## src/rtl/hazard_controller_if.sv

```systemverilog
// rtl/hazard_controller_if.sv - pipeline hazard status and register-enable bundle
interface hazard_controller_if #(
  parameter int CNT_W = 32
);
  logic             id_valid;
  logic [4:0]       id_rs1;
  logic [4:0]       id_rs2;
  logic             ex_valid;
  logic             ex_load;
  logic [4:0]       ex_rd;
  logic             ex_redirect;
  logic             imem_pending;
  logic             imem_resp;
  logic             dmem_req;
  logic             dmem_resp;
  logic             pc_load;
  logic             if_id_load;
  logic             id_ex_load;
  logic             ex_mem_load;
  logic             mem_wb_load;
  logic             ctrl_hazard;
  logic             ex_bubble;
  logic [CNT_W-1:0] stall_cnt;
  logic [CNT_W-1:0] flush_cnt;

  // Pipeline side: reports stage status, receives enables and counters.
  modport master (
    output id_valid, id_rs1, id_rs2, ex_valid, ex_load, ex_rd, ex_redirect,
           imem_pending, imem_resp, dmem_req, dmem_resp,
    input  pc_load, if_id_load, id_ex_load, ex_mem_load, mem_wb_load,
           ctrl_hazard, ex_bubble, stall_cnt, flush_cnt
  );

  modport slave (
    input  id_valid, id_rs1, id_rs2, ex_valid, ex_load, ex_rd, ex_redirect,
           imem_pending, imem_resp, dmem_req, dmem_resp,
    output pc_load, if_id_load, id_ex_load, ex_mem_load, mem_wb_load,
           ctrl_hazard, ex_bubble, stall_cnt, flush_cnt
  );
endinterface

```

## src/rtl/hazard_controller.sv

```systemverilog
// rtl/hazard_controller.sv - stall/flush sequencer for the five-stage pipeline
module hazard_controller #(
  parameter int CNT_W = 32
) (
  input  logic         clk,
  input  logic         rst,
  hazard_controller_if.slave hz
);
  typedef enum logic {RUN, FLUSH2} state_e;

  state_e           state_q, state_d;
  logic [CNT_W-1:0] stall_cnt_q, stall_cnt_d;
  logic [CNT_W-1:0] flush_cnt_q, flush_cnt_d;

  logic mem_stall, load_use;
  logic front_en, back_en, hazard, bubble;
  logic stall_inc, flush_inc;

  assign mem_stall = (hz.imem_pending & ~hz.imem_resp) | (hz.dmem_req & ~hz.dmem_resp);
  assign load_use  = hz.ex_valid & hz.ex_load & (hz.ex_rd != 5'd0) & hz.id_valid &
                     ((hz.id_rs1 == hz.ex_rd) | (hz.id_rs2 == hz.ex_rd));

  always_comb begin
    state_d   = state_q;
    front_en  = 1'b1;
    back_en   = 1'b1;
    hazard    = 1'b0;
    bubble    = 1'b0;
    stall_inc = 1'b0;
    flush_inc = 1'b0;
    if (mem_stall) begin
      // EX is frozen, so a pending redirect is still visible once the stall clears.
      front_en  = 1'b0;
      back_en   = 1'b0;
      hazard    = (state_q == FLUSH2);
      stall_inc = 1'b1;
    end else if (state_q == RUN && hz.ex_redirect) begin
      hazard    = 1'b1;
      flush_inc = 1'b1;
      state_d   = FLUSH2;
    end else if (state_q == FLUSH2) begin
      hazard  = 1'b1;
      state_d = RUN;
    end else if (load_use) begin
      front_en  = 1'b0;
      bubble    = 1'b1;
      stall_inc = 1'b1;
    end
  end

  assign stall_cnt_d = (stall_inc && !(&stall_cnt_q)) ? stall_cnt_q + 1'b1 : stall_cnt_q;
  assign flush_cnt_d = (flush_inc && !(&flush_cnt_q)) ? flush_cnt_q + 1'b1 : flush_cnt_q;

  always_ff @(posedge clk or posedge rst) begin
    if (rst) begin
      state_q     <= RUN;
      stall_cnt_q <= '0;
      flush_cnt_q <= '0;
    end else begin
      state_q     <= state_d;
      stall_cnt_q <= stall_cnt_d;
      flush_cnt_q <= flush_cnt_d;
    end
  end

  assign hz.pc_load     = ~rst & front_en;
  assign hz.if_id_load  = ~rst & front_en;
  assign hz.id_ex_load  = ~rst & back_en;
  assign hz.ex_mem_load = ~rst & back_en;
  assign hz.mem_wb_load = ~rst & back_en;
  assign hz.ctrl_hazard = ~rst & hazard;
  assign hz.ex_bubble   = ~rst & bubble;
  assign hz.stall_cnt   = stall_cnt_q;
  assign hz.flush_cnt   = flush_cnt_q;
endmodule

```

## src/flat_wrapper.sv

```systemverilog
// flat-port wrapper written by rule: the top's interface ports become plain ports
module hazard_controller_flat 
#(
  parameter int CNT_W = 32
)
  (clk, rst, hz_id_valid, hz_id_rs1, hz_id_rs2, hz_ex_valid, hz_ex_load, hz_ex_rd, hz_ex_redirect, hz_imem_pending, hz_imem_resp, hz_dmem_req, hz_dmem_resp, hz_pc_load, hz_if_id_load, hz_id_ex_load, hz_ex_mem_load, hz_mem_wb_load, hz_ctrl_hazard, hz_ex_bubble, hz_stall_cnt, hz_flush_cnt);
  hazard_controller_if #(.CNT_W(CNT_W)) hz_i ();
  input  logic clk;
  input  logic rst;
  input wire logic [$bits(hz_i.id_valid)-1:0] hz_id_valid;
  input wire logic [$bits(hz_i.id_rs1)-1:0] hz_id_rs1;
  input wire logic [$bits(hz_i.id_rs2)-1:0] hz_id_rs2;
  input wire logic [$bits(hz_i.ex_valid)-1:0] hz_ex_valid;
  input wire logic [$bits(hz_i.ex_load)-1:0] hz_ex_load;
  input wire logic [$bits(hz_i.ex_rd)-1:0] hz_ex_rd;
  input wire logic [$bits(hz_i.ex_redirect)-1:0] hz_ex_redirect;
  input wire logic [$bits(hz_i.imem_pending)-1:0] hz_imem_pending;
  input wire logic [$bits(hz_i.imem_resp)-1:0] hz_imem_resp;
  input wire logic [$bits(hz_i.dmem_req)-1:0] hz_dmem_req;
  input wire logic [$bits(hz_i.dmem_resp)-1:0] hz_dmem_resp;
  output wire logic [$bits(hz_i.pc_load)-1:0] hz_pc_load;
  output wire logic [$bits(hz_i.if_id_load)-1:0] hz_if_id_load;
  output wire logic [$bits(hz_i.id_ex_load)-1:0] hz_id_ex_load;
  output wire logic [$bits(hz_i.ex_mem_load)-1:0] hz_ex_mem_load;
  output wire logic [$bits(hz_i.mem_wb_load)-1:0] hz_mem_wb_load;
  output wire logic [$bits(hz_i.ctrl_hazard)-1:0] hz_ctrl_hazard;
  output wire logic [$bits(hz_i.ex_bubble)-1:0] hz_ex_bubble;
  output wire logic [$bits(hz_i.stall_cnt)-1:0] hz_stall_cnt;
  output wire logic [$bits(hz_i.flush_cnt)-1:0] hz_flush_cnt;
  assign hz_i.id_valid = hz_id_valid;
  assign hz_i.id_rs1 = hz_id_rs1;
  assign hz_i.id_rs2 = hz_id_rs2;
  assign hz_i.ex_valid = hz_ex_valid;
  assign hz_i.ex_load = hz_ex_load;
  assign hz_i.ex_rd = hz_ex_rd;
  assign hz_i.ex_redirect = hz_ex_redirect;
  assign hz_i.imem_pending = hz_imem_pending;
  assign hz_i.imem_resp = hz_imem_resp;
  assign hz_i.dmem_req = hz_dmem_req;
  assign hz_i.dmem_resp = hz_dmem_resp;
  assign hz_pc_load = hz_i.pc_load;
  assign hz_if_id_load = hz_i.if_id_load;
  assign hz_id_ex_load = hz_i.id_ex_load;
  assign hz_ex_mem_load = hz_i.ex_mem_load;
  assign hz_mem_wb_load = hz_i.mem_wb_load;
  assign hz_ctrl_hazard = hz_i.ctrl_hazard;
  assign hz_ex_bubble = hz_i.ex_bubble;
  assign hz_stall_cnt = hz_i.stall_cnt;
  assign hz_flush_cnt = hz_i.flush_cnt;
  hazard_controller #(.CNT_W(CNT_W)) u_core (.clk(clk), .rst(rst), .hz(hz_i));
endmodule
```

## config.mk

```make
export PLATFORM = ihp-sg13g2
export DESIGN_NAME = hazard_controller_flat
export DESIGN_NICKNAME = d
export VERILOG_FILES = /design/src/rtl/hazard_controller_if.sv /design/src/rtl/hazard_controller.sv /design/src/flat_wrapper.sv
export SDC_FILE = /design/constraint.sdc
export NUM_CORES = 1
export LEC_CHECK = 0
export ABC_AREA = 1
export BUFFER_PORTS_ARGS = -buffer_cell sg13g2_buf_1
export CORE_ASPECT_RATIO = 0.75
export CORE_UTILIZATION = 49
export CTS_CLUSTER_DIAMETER = 200
export CTS_CLUSTER_SIZE = 5
export DETAILED_ROUTE_END_ITERATION = 8
export PLACE_DENSITY = 0.81
export SETUP_SLACK_MARGIN = 0.4
export SLEW_MARGIN = 30
export SYNTH_ARGS = -nofsm -noshare
export SYNTH_HDL_FRONTEND = slang
export SYNTH_SLANG_ARGS = --single-unit
export TNS_END_PERCENT = 50
```

## constraint.sdc

```tcl
create_clock -name clk -period 2.36 [get_ports clk]
set_clock_uncertainty 0.1 [all_clocks]
set_input_delay 0.354 -clock clk [delete_from_list [all_inputs] [get_ports clk]]
set_output_delay 0.354 -clock clk [all_outputs]
set_load 0.01 [all_outputs]
```

### Yosys cells after proc, flatten, opt, wreduce, memory -nomap -nowiden

Index checks and enable logic that the tools add are counted.

| storage, ports and cells | value |
|---|---|
| logic and storage cells | 46 |
| output and inout bits | 71 |
| register bits | 65 |
| input bits | 25 |

| operators by class | value |
|---|---|
| reductions and logical operators | 8 |
| add/sub/neg operators | 2 |
| bitwise gates (word level) | 16 |
| mux-type cells | 15 |
| equal/unequal tests | 2 |

Operators with widths:

| kind | number |
|---|---|
| adder 32 x 1 -> 32 bit (second input constant) | 2 |
| AND reduction 32 bit | 2 |
| two-way mux 1 bit | 15 |
| bitwise AND 1 bit | 10 |
| == test 5 bit | 2 |
| nonzero test 5 bit | 1 |
| inverter 1 bit | 4 |
| logical AND 1 bit | 3 |
| zero test 1 bit | 2 |
| OR 1 bit | 2 |

### Logic depth before layout (Yosys ltp)

Gate-level depths: netlist (run 1).

| logic depth | value |
|---|---|
| depth after elaboration | 9 |
| mapped depth | 24 |
| mapped depth without buffers | 24 |

### Worst setup path before layout (run 1)

OpenSTA, ideal clock, no wires.

| timing path | value |
|---|---|
| kind | register to register |
| start point | register u_core.flush_cnt_q[0] (netlist: u_core.hz.flush_cnt[0]) |
| end point | register u_core.flush_cnt_q[0] (netlist: u_core.hz.flush_cnt[0]) |
| arrival time | 2.183 ns |
| period minus slack after synthesis | 2.408 ns |
| library setup time | 0.125 ns |
| data required time | 2.135 ns |
| setup slack | -0.048 ns |
| cell stages (with the launch flop) | 17 |
| buffers on the path | 2 |
| path through | dfrbpq_1 > nand3_1 > nor3_2 > nand4_1 > nor3_2 > nand4_1 > nor3_2 > nand2_2 > nor2_2 > nand3_1 > nor2_2 > nand3_1 > nor3_2 > a21oi_2 > buf_4 > buf_8 > xor2_1 |

| between the ends | value |
|---|---|
| longest elaborated chain between the ends | 3 |
| elaborated cells on any way between the ends | 4 |
| classes of those cells | 1 x add/sub; 3 x reduce/logical |

RTL lines:

| item | line | RTL |
|---|---|---|
| start: declaration | hazard_controller.sv:13 | `logic [CNT_W-1:0] flush_cnt_q, flush_cnt_d;` |
| start signal: assignment | hazard_controller.sv:62 | `flush_cnt_q <= flush_cnt_d;` |
| branches (longest 3 deep; another with adder 32 x 1 -> 32 bit) | -- |  |

Several ways; the timed one is not identified.
A chain may end at the register's enable or synchronous reset.

### Final worst setup path (run 1)

| timing path | value |
|---|---|
| start point | register u_core.stall_cnt_q[0] (netlist: u_core.hz.stall_cnt[0]) |
| end point | register u_core.stall_cnt_q[16] (netlist: u_core.hz.stall_cnt[16]) |

| between the ends | value |
|---|---|
| longest elaborated chain between the ends | 3 |
| elaborated cells on any way between the ends | 4 |
| classes of those cells | 1 x add/sub; 3 x reduce/logical |

RTL lines:

| item | line | RTL |
|---|---|---|
| start: declaration | hazard_controller.sv:12 | `logic [CNT_W-1:0] stall_cnt_q, stall_cnt_d;` |
| start signal: assignment | hazard_controller.sv:61 | `stall_cnt_q <= stall_cnt_d;` |
| branches (longest 3 deep; another with adder 32 x 1 -> 32 bit) | -- |  |

Several ways; the timed one is not identified.

==> run summary, run 1 <==
GLOBAL ROUTE
---------------------------------------------------------------------------------
Remaining Overflow, GRT                                                         0
Vias in the first global route                                               4135
Initial antenna violation count                                                 0
Maximum number of pins on one net before global-route repair                   17
Global-route usage over all layers                                          0.111
Global-route wire length before repair                                    28.0 mm

LAYOUT
---------------------------------------------------------------------------------
Antenna cells                                                                   0
Net total in the final layout                                                 783
Post-Layout Cell Count                                                        771
Number of filler cells placed in the layout                                   503
Layout cell share with drive strength beyond 1                              0.171
Fraction of the core area covered by cells at the end of the flow           0.787
Area delta synth->final                                                     53.4%

ROUTING
---------------------------------------------------------------------------------
Starting DRT DRC Count                                                        505
DRC violation count after routing                                               0
Iteration count of the initial detailed-routing pass                            5
Count of vias placed by the detailed router                                  4390
Total length of routed wires                                              18.7 mm
Post-DR vias/cell                                                            5.69
Antenna-violating nets left                                                     0
Per-cell routed wire length                                               24.2 um

CLOCK NETWORK
---------------------------------------------------------------------------------
Clock root cell                                                      sg13g2_buf_4
Total number of H-tree levels                                                   4
Clock tree from TritonCTS                                                    done
Worst-case clock buffer depth                                                   2
Num CTS Buffers                                                                17
Reg clk slew, reported paths                                              0.03 ns
Source-to-sink clock delay at the later pin of the worst-skew pair        0.33 ns
Number of clock sinks seen by CTS                                              65
Cts-stage hold buffer count                                                     0

WORST SETUP PATH
---------------------------------------------------------------------------------
Maximum fanout encountered on the critical timing path                          2
Slowest stage cell, crit path                                        sg13g2_dfrbpq_1
Cell repeated most along the worst path                              sg13g2_buf_1
Arrival time reported for the critical path endpoint                      2.97 ns
Delay of the slowest critical-path stage                                  0.19 ns
Capturing element type of the critical path                             flip-flop
Type of element launching the critical path                             flip-flop
Type of the worst setup path                                           reg -> reg
Worst reg2reg startpoint                                             u_core.hz.stall_cnt[0]$_DFFE_PP0P_
Required time at the endpoint of the critical path                        2.46 ns
Setup crit start                                                     u_core.hz.stall_cnt[0]$_DFFE_PP0P_

STA
---------------------------------------------------------------------------------
Worst slew slack as a fraction of its limit                                 0.895
Final critical delay including setup and external delays                  2.87 ns
Final hold vios                                                                 0
Final setup margin                                                      -0.514 ns
Final setup fails                                                              64
Final cycle utilization of the critical path                                 1.22
Number of max-fanout violations in the final report                             1
Final count of pins violating max slew                                          0
Setup repair after global routing missed its margin                           yes
Final-layout worst hold slack                                            0.179 ns
Maximum clock frequency                                                   348 MHz
Actual transition at the worst max-transition pin                        0.262 ns

RUN STATUS
---------------------------------------------------------------------------------
Outcome                                                              finished, violations left
Failing checks                                                       max-fanout violations, negative setup slack

RUN
---------------------------------------------------------------------------------
Number of max-capacitance violations reported                                   0

MIN PATH
---------------------------------------------------------------------------------
Class of the most critical hold timing path                             in -> reg
Hold path startpoint                                                 hz_ex_redirect

SYNTHESIS
---------------------------------------------------------------------------------
Prevailing post-synth register cell                                  sg13g2_dfrbpq_1
Most common cell in the netlist                                      sg13g2_nand2_1
Number of instances in the synthesized netlist                                401
Yosys top cell by area                                               sg13g2_dfrbpq_1
Ys Warns                                                                        1
Synth top area share                                                        0.503
Mean Syn Cell Area                                                      15.8 um^2
Leading post-synthesis cells by cell area                            sg13g2_dfrbpq_1, sg13g2_xnor2_1, sg13g2_nand2_1
Syn_nets                                                                      426
Netlist cell types                                                             30
Proportion of synthesized chip area in sequential cells                     0.503
Combined area of all synthesized cells                                  6330 um^2
Top post-synthesis cells by count                                    sg13g2_nand2_1, sg13g2_dfrbpq_1, sg13g2_inv_1
Synthesized flop and latch total                                               65

PLACED DESIGN
---------------------------------------------------------------------------------
RePlAce Congestion                                                          0.597
Placed Cells incl. Taps                                                       539
Port Buffers                                                                   95
Dpl ws                                                                 -0.0957 ns
Post-detail-place hpwl                                                    9.95 mm

FLOORPLANNING
---------------------------------------------------------------------------------
Initial standard-cell utilization of the core                               0.513
Area of the core                                                       12300 um^2
Width of the chip                                                          166 um
Die Area                                                               22200 um^2
Overall die height                                                         133 um
Number of rows created at floorplan                                            25
Inserted tap cell count                                                         0
I/O Pins                                                                       96

POWER
---------------------------------------------------------------------------------
Overall power of the completed layout                                     3.39 mW
Leakage power total                                                        238 nW
Pwr per Cell Area                                                     350 nW/um^2
Peak supply drop                                                        0.00451 V

==> sequential cells by signal, summed over array words and instances, names as in the netlist <==
register,count
u_core.hz.flush_cnt,32
u_core.hz.stall_cnt,32
u_core.state_q,1
==> layout make-up <==
type                       count  area (um^2)  area share
sequential                    65         3190       0.328
multi-input combinational    273         2900       0.299
timing repair buffer         350         2860       0.295
clock buffer                  17          392      0.0404
inverter                      51          285      0.0293
clock inverter                15         81.6     0.00841
==> cell families after synthesis <==
group                     Yosys count  share of synthesized area
and+or+nand+nor                   167                      0.230
DFF                                65                      0.503
buffers and inverters              63                     0.0676
AOI/OAI and AO/OA                  54                     0.0799
xor gates and xnor gates           51                      0.117
muxes                               1                    0.00287
==> through the flow <==
stage	area [um^2]	setup TNS, ns
6_report	9710	-16.88
5_1_grt	9710	-29.65
4_1_cts	9510	0
3_5_place_dp	7390	-1.09
3_3_place_gp	7390	-0.0212
2_1_floorplan	6430	-0.849
==> metal layers <==
| layer | wire (um) | GRT usage | share of wire | vias to the layer above |
|---|---|---|---|---|
| Metal1 | - | - | - | 2068 |
| Metal2 | 9660 | 0.306 | 0.52 | 2012 |
| Metal3 | 6970 | 0.143 | 0.37 | 306 |
| Metal4 | 2020 | 0.0223 | 0.11 | 4 |
| Metal5 | 11 | 0 | 0.00059 | - |
==> what timing repair did <==
item                                   CTS  global route
endpoints found under the hold margin    0             0
pin swaps                                8            14
resized for setup                       51            42
setup endpoints to repair               64            64
setup buffers                          191             9
==> final timing paths <==
path / slack [ns] / depth (start not counted) / end
max: -0.51 / 30 / u_core.hz.stall_cnt[16]$_DFFE_PP0P_
max in group asynchronous: 1.02 / 5 / u_core.hz.flush_cnt[6]$_DFFE_PP0P_
max reg2reg: -0.51 / 30 / u_core.hz.stall_cnt[16]$_DFFE_PP0P_
min in group asynchronous: 0.30 / 2 / u_core.hz.stall_cnt[19]$_DFFE_PP0P_
min: 0.18 / 3 / u_core.state_q$_DFFE_PP0N_
min reg2reg: 0.20 / 1 / u_core.hz.stall_cnt[4]$_DFFE_PP0P_
==> placed cells by master, fill, tap and decap left out, drive strengths merged <==
cell type  count
o21ai         45
dfrbpq        65
nand4          8
a221oi         1
nor2          27
nand3b         3
buf          367
xnor2         40
nand2b         3
inv           66
xor2          11
and2           2
a22oi          3
nor2b          8
nor3          14
nand2         73
nand3         25
a21oi          5
mux2           1
nor4           3
and3           1
==> critical path: cells and delay by family, from the launching register on <==
kind	cells	cell delay (ns)
buffers and inverters	17	1.22
and+or+nand+nor	12	1.12
DFF	1	0.19
xor gates and xnor gates	1	0.10
==> report_power, final <==
group	internal, mW	switching [mW]
Combinational	0.265	0.381
Sequential	1.76	0.107
Clock	0.530	0.348
Note: power is estimated with default switching activity, not from simulation.
==> inputs of run 2 (changes only) <==
Settings changed: CELL_PAD_IN_SITES_DETAIL_PLACEMENT set to 0, CELL_PAD_IN_SITES_GLOBAL_PLACEMENT set to 1, CORE_UTILIZATION 49 to 38.
==> run 2 against run 1 <==
Against the previous run: cell count decreased by 4.4%; the flow still finishes with violations (max-fanout violations, negative setup slack); via count decreased by 12%; worst setup slack improved by 0.18 ns; sequential share of layout area decreased by 0.70 points; first-iteration DRC count decreased by 44%; critical path type unchanged; count of clock-buffer cells in the layout unchanged; critical endpoint is now u_core.hz.stall_cnt[5]$_DFFE_PP0P_; design area increased by 2.1%; core utilization decreased by 18 points; register-to-register slack improved by 0.18 ns; highest routed layer is now Metal4.
==> run summary, run 2 (synthesis gave the netlist of run 1 again) <==
LAYOUT
---------------------------------------------------------------------------------
Area delta synth->final                                                     56.6%
Layout cell share with drive strength beyond 1                              0.183
Number of filler cells placed in the layout                                   839
Commonest non-fill, non-tap cells in the layout                      sg13g2_buf_1, sg13g2_inv_1, sg13g2_dfrbpq_1
Antenna cells                                                                   0
Fraction of the core area covered by cells at the end of the flow           0.610
Post-Layout Cell Count                                                        737
Net total in the final layout                                                 749
Leading cell type in the layout, fill and taps excluded              sg13g2_buf_1

STA
---------------------------------------------------------------------------------
Final setup margin                                                      -0.331 ns
Final hold vios                                                                 0
Number of max-fanout violations in the final report                             1
Setup repair after global routing missed its margin                           yes
Actual transition at the worst max-transition pin                        0.275 ns
Final setup fails                                                              63
Final critical delay including setup and external delays                  2.69 ns
Maximum clock frequency                                                   372 MHz
Sum Neg Setup Slack                                                      -9.38 ns
Worst slew slack as a fraction of its limit                                 0.890
Final count of pins violating max slew                                          0
Final cycle utilization of the critical path                                 1.14

PLACED DESIGN
---------------------------------------------------------------------------------
RePlAce Congestion                                                          0.475
Dpl ws                                                                  -0.119 ns
Port Buffers                                                                   95
Placed Cells incl. Taps                                                       542
Post-detail-place hpwl                                                    9.90 mm

FLOORPLANNING
---------------------------------------------------------------------------------
I/O Pins                                                                       96
Number of rows created at floorplan                                            29
Width of the chip                                                          184 um
Overall die height                                                         147 um
Die Area                                                               27000 um^2
Initial standard-cell utilization of the core                               0.389
Inserted tap cell count                                                         0
Area of the core                                                       16300 um^2

CLOCK NETWORK
---------------------------------------------------------------------------------
Number of clock sinks seen by CTS                                              65
Source-to-sink clock delay at the later pin of the worst-skew pair        0.29 ns
Num CTS Buffers                                                                17
Clock tree from TritonCTS                                                    done
Worst-case clock buffer depth                                                   2
Clock root cell                                                      sg13g2_buf_8
Total number of H-tree levels                                                   4
Reg clk slew, reported paths                                              0.03 ns

GLOBAL ROUTE
---------------------------------------------------------------------------------
Remaining Overflow, GRT                                                         0
Global-route wire length before repair                                    23.1 mm
Initial antenna violation count                                                 0
Vias in the first global route                                               3576
Maximum number of pins on one net before global-route repair                   17
Global-route usage over all layers                                         0.0747

ROUTING
---------------------------------------------------------------------------------
Post-DR vias/cell                                                            5.25
DRC violation count after routing                                               0
Starting DRT DRC Count                                                        285
Total length of routed wires                                              16.5 mm
Per-cell routed wire length                                               22.5 um
Iteration count of the initial detailed-routing pass                            4
Count of vias placed by the detailed router                                  3866
Antenna-violating nets left                                                     0

MIN PATH
---------------------------------------------------------------------------------
Class of the most critical hold timing path                            reg -> reg

POWER
---------------------------------------------------------------------------------
Pwr per Cell Area                                                     403 nW/um^2
Leakage power total                                                        471 nW
Peak supply drop                                                        0.00585 V

WORST SETUP PATH
---------------------------------------------------------------------------------
Maximum fanout encountered on the critical timing path                          2
Arrival time reported for the critical path endpoint                      2.75 ns
Required time at the endpoint of the critical path                        2.41 ns
Delay of the slowest critical-path stage                                  0.19 ns
Type of element launching the critical path                             flip-flop
Capturing element type of the critical path                             flip-flop
Cell repeated most along the worst path                              sg13g2_buf_1
Type of the worst setup path                                           reg -> reg
Slowest stage cell, crit path                                        sg13g2_dfrbpq_2

RUN STATUS
---------------------------------------------------------------------------------
Failing checks                                                       max-fanout violations, negative setup slack
Outcome                                                              finished, violations left

RUN
---------------------------------------------------------------------------------
Number of max-capacitance violations reported                                   0

[run 2: changes by cell type in the layout (fill, tap and decap cells not counted), sizes merged]
cell	previous run	this run
buf	367	333
[run 2: power breakdown]
part / internal (mW) / switching, mW
Sequential: 1.76 / 0.107
Clock: 1.03 / 0.422
Combinational: 0.298 / 0.370
Total: 3.09 / 0.900
[run 2: worst paths after layout]
path | start | to | slack (ns) | depth (start not counted)
setup / recovery | u_core.hz.stall_cnt[2]$_DFFE_PP0P_ | u_core.hz.stall_cnt[5]$_DFFE_PP0P_ | -0.33 | 31
hold / removal | u_core.hz.stall_cnt[31]$_DFFE_PP0P_ | u_core.hz.stall_cnt[31]$_DFFE_PP0P_ | 0.20 | 2
setup reg to reg | u_core.hz.stall_cnt[2]$_DFFE_PP0P_ | u_core.hz.stall_cnt[5]$_DFFE_PP0P_ | -0.33 | 31
hold reg to reg | u_core.hz.stall_cnt[31]$_DFFE_PP0P_ | u_core.hz.stall_cnt[31]$_DFFE_PP0P_ | 0.20 | 2
max in group asynchronous | rst | u_core.hz.flush_cnt[0]$_DFFE_PP0P_ | 1.08 | 5
min in group asynchronous | rst | u_core.hz.stall_cnt[31]$_DFFE_PP0P_ | 0.33 | 2
[run 2: critical path: cells and delay by family, from the launching register on]
kind          cells  cell delay (ns)
buf+inv          26             1.82
simple gates      4             0.35
flops             1             0.19
xor+xnor          1             0.12
[run 2: cell type report]
class | instances | area [um^2] | area share
Clock inverter | 15 | 81.6 | 0.00824
Multi-Input combinational cell | 273 | 2890 | 0.292
Inverter | 51 | 283 | 0.0286
Clock buffer | 17 | 749 | 0.0756
Sequential cell | 65 | 3190 | 0.321
Timing Repair Buffer | 316 | 2720 | 0.274
[run 2: metrics by stage]
stage	hold WS [ns]	power, mW	instance area (um^2)
global placement	0.186	2.43	7400
detailed placement	0.186	2.45	7400
floorplan	0.189	2.20	6430
global route	0.212	4.15	9910
finish	0.197	3.99	9910
CTS	0.194	3.95	9250
[run 2: timing repair]
item | CTS | global route
hold buffers | 0 | 0
gates cloned | 0 | 0
pin swaps | 20 | 23
setup endpoints to repair | 64 | 64
resized for setup | 34 | 74
setup buffers | 116 | 47
[run 2: metal layers]
layer / track usage / routed length [um] / vias up
Metal1: - / - / 2003
Metal2: 0.191 / 8930 / 1726
Metal5: 0 / 0 / -
Metal3: 0.112 / 6670 / 137
Metal4: 0.00466 / 944 / 0
==> inputs of run 3 (changes only) <==
Settings changed: CORE_UTILIZATION 38 to 45, GPL_TIMING_DRIVEN set to 0, PLACE_DENSITY 0.81 to 0.9.
Clock period 2.36 ns to 3.1 ns, I/O delays scaled along.
==> run 3 against run 2 <==
Against the previous run: the run still ends with max-fanout violations, negative setup slack unresolved; routed wire length rose by 10%; count of clock-buffer cells in the layout did not move; maximum frequency fell by 19%; worst setup slack improved by 0.11 ns; cell count fell by 3.3%; critical path depth rose by 7; worst hold slack improved by 0.0020 ns; via count rose by 3.9%.
==> run summary, run 3 (synthesis gave the netlist of run 1 again) <==
RUN STATUS
---------------------------------------------------------------------------------
Outcome                                                              finished, violations left
Failing checks                                                       max-fanout violations, negative setup slack

WORST SETUP PATH
---------------------------------------------------------------------------------
Arrival time reported for the critical path endpoint                      3.44 ns
Worst reg2reg startpoint                                             u_core.hz.flush_cnt[2]$_DFFE_PP0P_
Type of element launching the critical path                             flip-flop
Reg-to-reg slack, setup                                                  -0.22 ns
End of the worst register-to-register path                           u_core.hz.flush_cnt[3]$_DFFE_PP0P_
Setup crit start                                                     u_core.hz.flush_cnt[2]$_DFFE_PP0P_
Required time at the endpoint of the critical path                        3.21 ns
Reg2reg path depth                                                             38
Cell repeated most along the worst path                              sg13g2_buf_2
Type of the worst setup path                                           reg -> reg
Delay of the slowest critical-path stage                                  0.19 ns
Maximum fanout encountered on the critical timing path                          2
Capturing element type of the critical path                             flip-flop
Termination of the worst setup path                                  u_core.hz.flush_cnt[3]$_DFFE_PP0P_
Slowest stage cell, crit path                                        sg13g2_dfrbpq_2

FLOORPLANNING
---------------------------------------------------------------------------------
Number of rows created at floorplan                                            26
Die Area                                                               23700 um^2
Overall die height                                                         138 um
Width of the chip                                                          172 um
Inserted tap cell count                                                         0
Initial standard-cell utilization of the core                               0.473
I/O Pins                                                                       96
Area of the core                                                       13400 um^2

LAYOUT
---------------------------------------------------------------------------------
Net total in the final layout                                                 725
Number of filler cells placed in the layout                                   586
Leading cell type in the layout, fill and taps excluded              sg13g2_buf_1
Register area                                                           3200 um^2
Antenna cells                                                                   0
Area of the multi-input gates                                           2920 um^2
Commonest non-fill, non-tap cells in the layout                      sg13g2_buf_1, sg13g2_inv_1, sg13g2_dfrbpq_1
Post-Layout Cell Count                                                        713
Area delta synth->final                                                     54.9%
Fraction of the core area covered by cells at the end of the flow           0.732
Layout cell share with drive strength beyond 1                              0.245

GLOBAL ROUTE
---------------------------------------------------------------------------------
Maximum number of pins on one net before global-route repair                   17
Vias in the first global route                                               3753
Initial antenna violation count                                                 0
Global-route wire length before repair                                    24.9 mm
Global-route usage over all layers                                         0.0923
Remaining Overflow, GRT                                                         0

STA
---------------------------------------------------------------------------------
Final-layout worst hold slack                                            0.199 ns
Final count of pins violating max slew                                          0
Actual transition at the worst max-transition pin                        0.389 ns
Final hold vios                                                                 0
Setup repair after global routing missed its margin                           yes
Maximum clock frequency                                                   301 MHz
Worst slew slack as a fraction of its limit                                 0.845
Final cycle utilization of the critical path                                 1.07
Final critical delay including setup and external delays                  3.32 ns
Number of max-fanout violations in the final report                             1
Final setup fails                                                               5
Final setup margin                                                      -0.221 ns

PLACED DESIGN
---------------------------------------------------------------------------------
Port Buffers                                                                   95
Post-detail-place hpwl                                                    10.5 mm
RePlAce Congestion                                                          0.489
Placed Cells incl. Taps                                                       515

MIN PATH
---------------------------------------------------------------------------------
Class of the most critical hold timing path                            reg -> reg

ROUTING
---------------------------------------------------------------------------------
Post-DR vias/cell                                                            5.63
Antenna-violating nets left                                                     0
Total length of routed wires                                              18.3 mm
Starting DRT DRC Count                                                        372
Iteration count of the initial detailed-routing pass                            4
DRC violation count after routing                                               0
Count of vias placed by the detailed router                                  4017
Per-cell routed wire length                                               25.6 um

CLOCK NETWORK
---------------------------------------------------------------------------------
Number of clock sinks seen by CTS                                              65
Worst-case clock buffer depth                                                   2
Clock tree from TritonCTS                                                    done
Num CTS Buffers                                                                17
Clock root cell                                                      sg13g2_buf_4
Total number of H-tree levels                                                   4
Source-to-sink clock delay at the later pin of the worst-skew pair        0.34 ns
Reg clk slew, reported paths                                              0.03 ns

RUN
---------------------------------------------------------------------------------
Number of max-capacitance violations reported                                   0

POWER
---------------------------------------------------------------------------------
Peak supply drop                                                        0.00344 V
Overall power of the completed layout                                     2.77 mW
Pwr per Cell Area                                                     282 nW/um^2
Leakage power total                                                        307 nW

## run 3: changes by cell type in the layout (fill, tap and decap cells not counted), moves of 2 or more
cell and delta:
sg13g2_nor2_1 -2, sg13g2_buf_8 +17, sg13g2_dfrbpq_1 -5, sg13g2_nor2_2 +2
sg13g2_dfrbpq_2 +5, sg13g2_buf_2 +11, sg13g2_inv_2 +3, sg13g2_nand2_1 -7
sg13g2_buf_4 +3, sg13g2_buf_1 -47, sg13g2_nand2_2 +7, sg13g2_inv_1 -3
sg13g2_buf_16 -8
## run 3: how the worst min path moves through the flow
| stage | depth (start not counted) | from | slack [ns] | end |
|---|---|---|---|---|
| final | 1 | u_core.hz.stall_cnt[5]$_DFFE_PP0P_ | 0.20 | u_core.hz.stall_cnt[5]$_DFFE_PP0P_ |
| after global routing | 1 | u_core.hz.stall_cnt[5]$_DFFE_PP0P_ | 0.21 | u_core.hz.stall_cnt[5]$_DFFE_PP0P_ |
| after CTS | 1 | u_core.hz.stall_cnt[3]$_DFFE_PP0P_ | 0.19 | u_core.hz.stall_cnt[3]$_DFFE_PP0P_ |
| after detailed placement | 1 | u_core.hz.stall_cnt[3]$_DFFE_PP0P_ | 0.18 | u_core.hz.stall_cnt[3]$_DFFE_PP0P_ |
| after global placement | 1 | u_core.hz.stall_cnt[3]$_DFFE_PP0P_ | 0.17 | u_core.hz.stall_cnt[3]$_DFFE_PP0P_ |
| after floorplan | 1 | u_core.hz.stall_cnt[7]$_DFFE_PP0P_ | 0.19 | u_core.hz.stall_cnt[7]$_DFFE_PP0P_ |
## run 3: critical path, delay by kind of cell (launching register included)
kind                   cells  cell delay (ns)
AND/OR/NAND/NOR            3             0.33
flip-flops                 1             0.19
AO/OA/AOI/OAI              1             0.06
buffers and inverters     34             2.50
## run 3: where the power goes
group | internal (mW) | total, mW | switching, mW
clock | 0.404 | 0.673 | 0.269
combinational | 0.321 | 0.652 | 0.332
sequential | 1.35 | 1.44 | 0.0967
## run 3: area by class of cell
type / count / share of cell area
Sequential cell: 65 / 0.326
Multi-Input combinational cell: 273 / 0.298
Timing Repair Buffer: 280 / 0.268
Clock buffer: 17 / 0.0400
Inverter: 51 / 0.0302
Buffer: 12 / 0.0298
Clock inverter: 15 / 0.00833
## run 3: repair_timing
action | 4_1_cts | 5_1_grt
hold buffers | 0 | 0
setup buffers | 130 | 36
hold endpoints to repair | 0 | 0
pin swaps | 11 | 50
resized for setup | 20 | 156
setup endpoints to repair | 57 | 62
## run 3: per-stage QoR
stage | worst slack (ns) | cell area, um^2 | TNS, ns
6_report | -0.221 | 9810 | -0.526
5_1_grt | -0.350 | 9810 | -1.86
4_1_cts | 0.384 | 8640 | 0
3_5_place_dp | -0.152 | 7160 | -2.34
3_3_place_gp | 0.114 | 7020 | 0
2_1_floorplan | 0.655 | 6330 | 0
## run 3: layer usage
layer	wire length, um	share of wire	GRT usage	vias to the layer above
Metal3	7380	0.40	0.142	206
Metal5	0	0	0	-
Metal4	1410	0.077	0.00334	2
Metal2	9490	0.52	0.232	1852
Metal1	-	-	-	1957
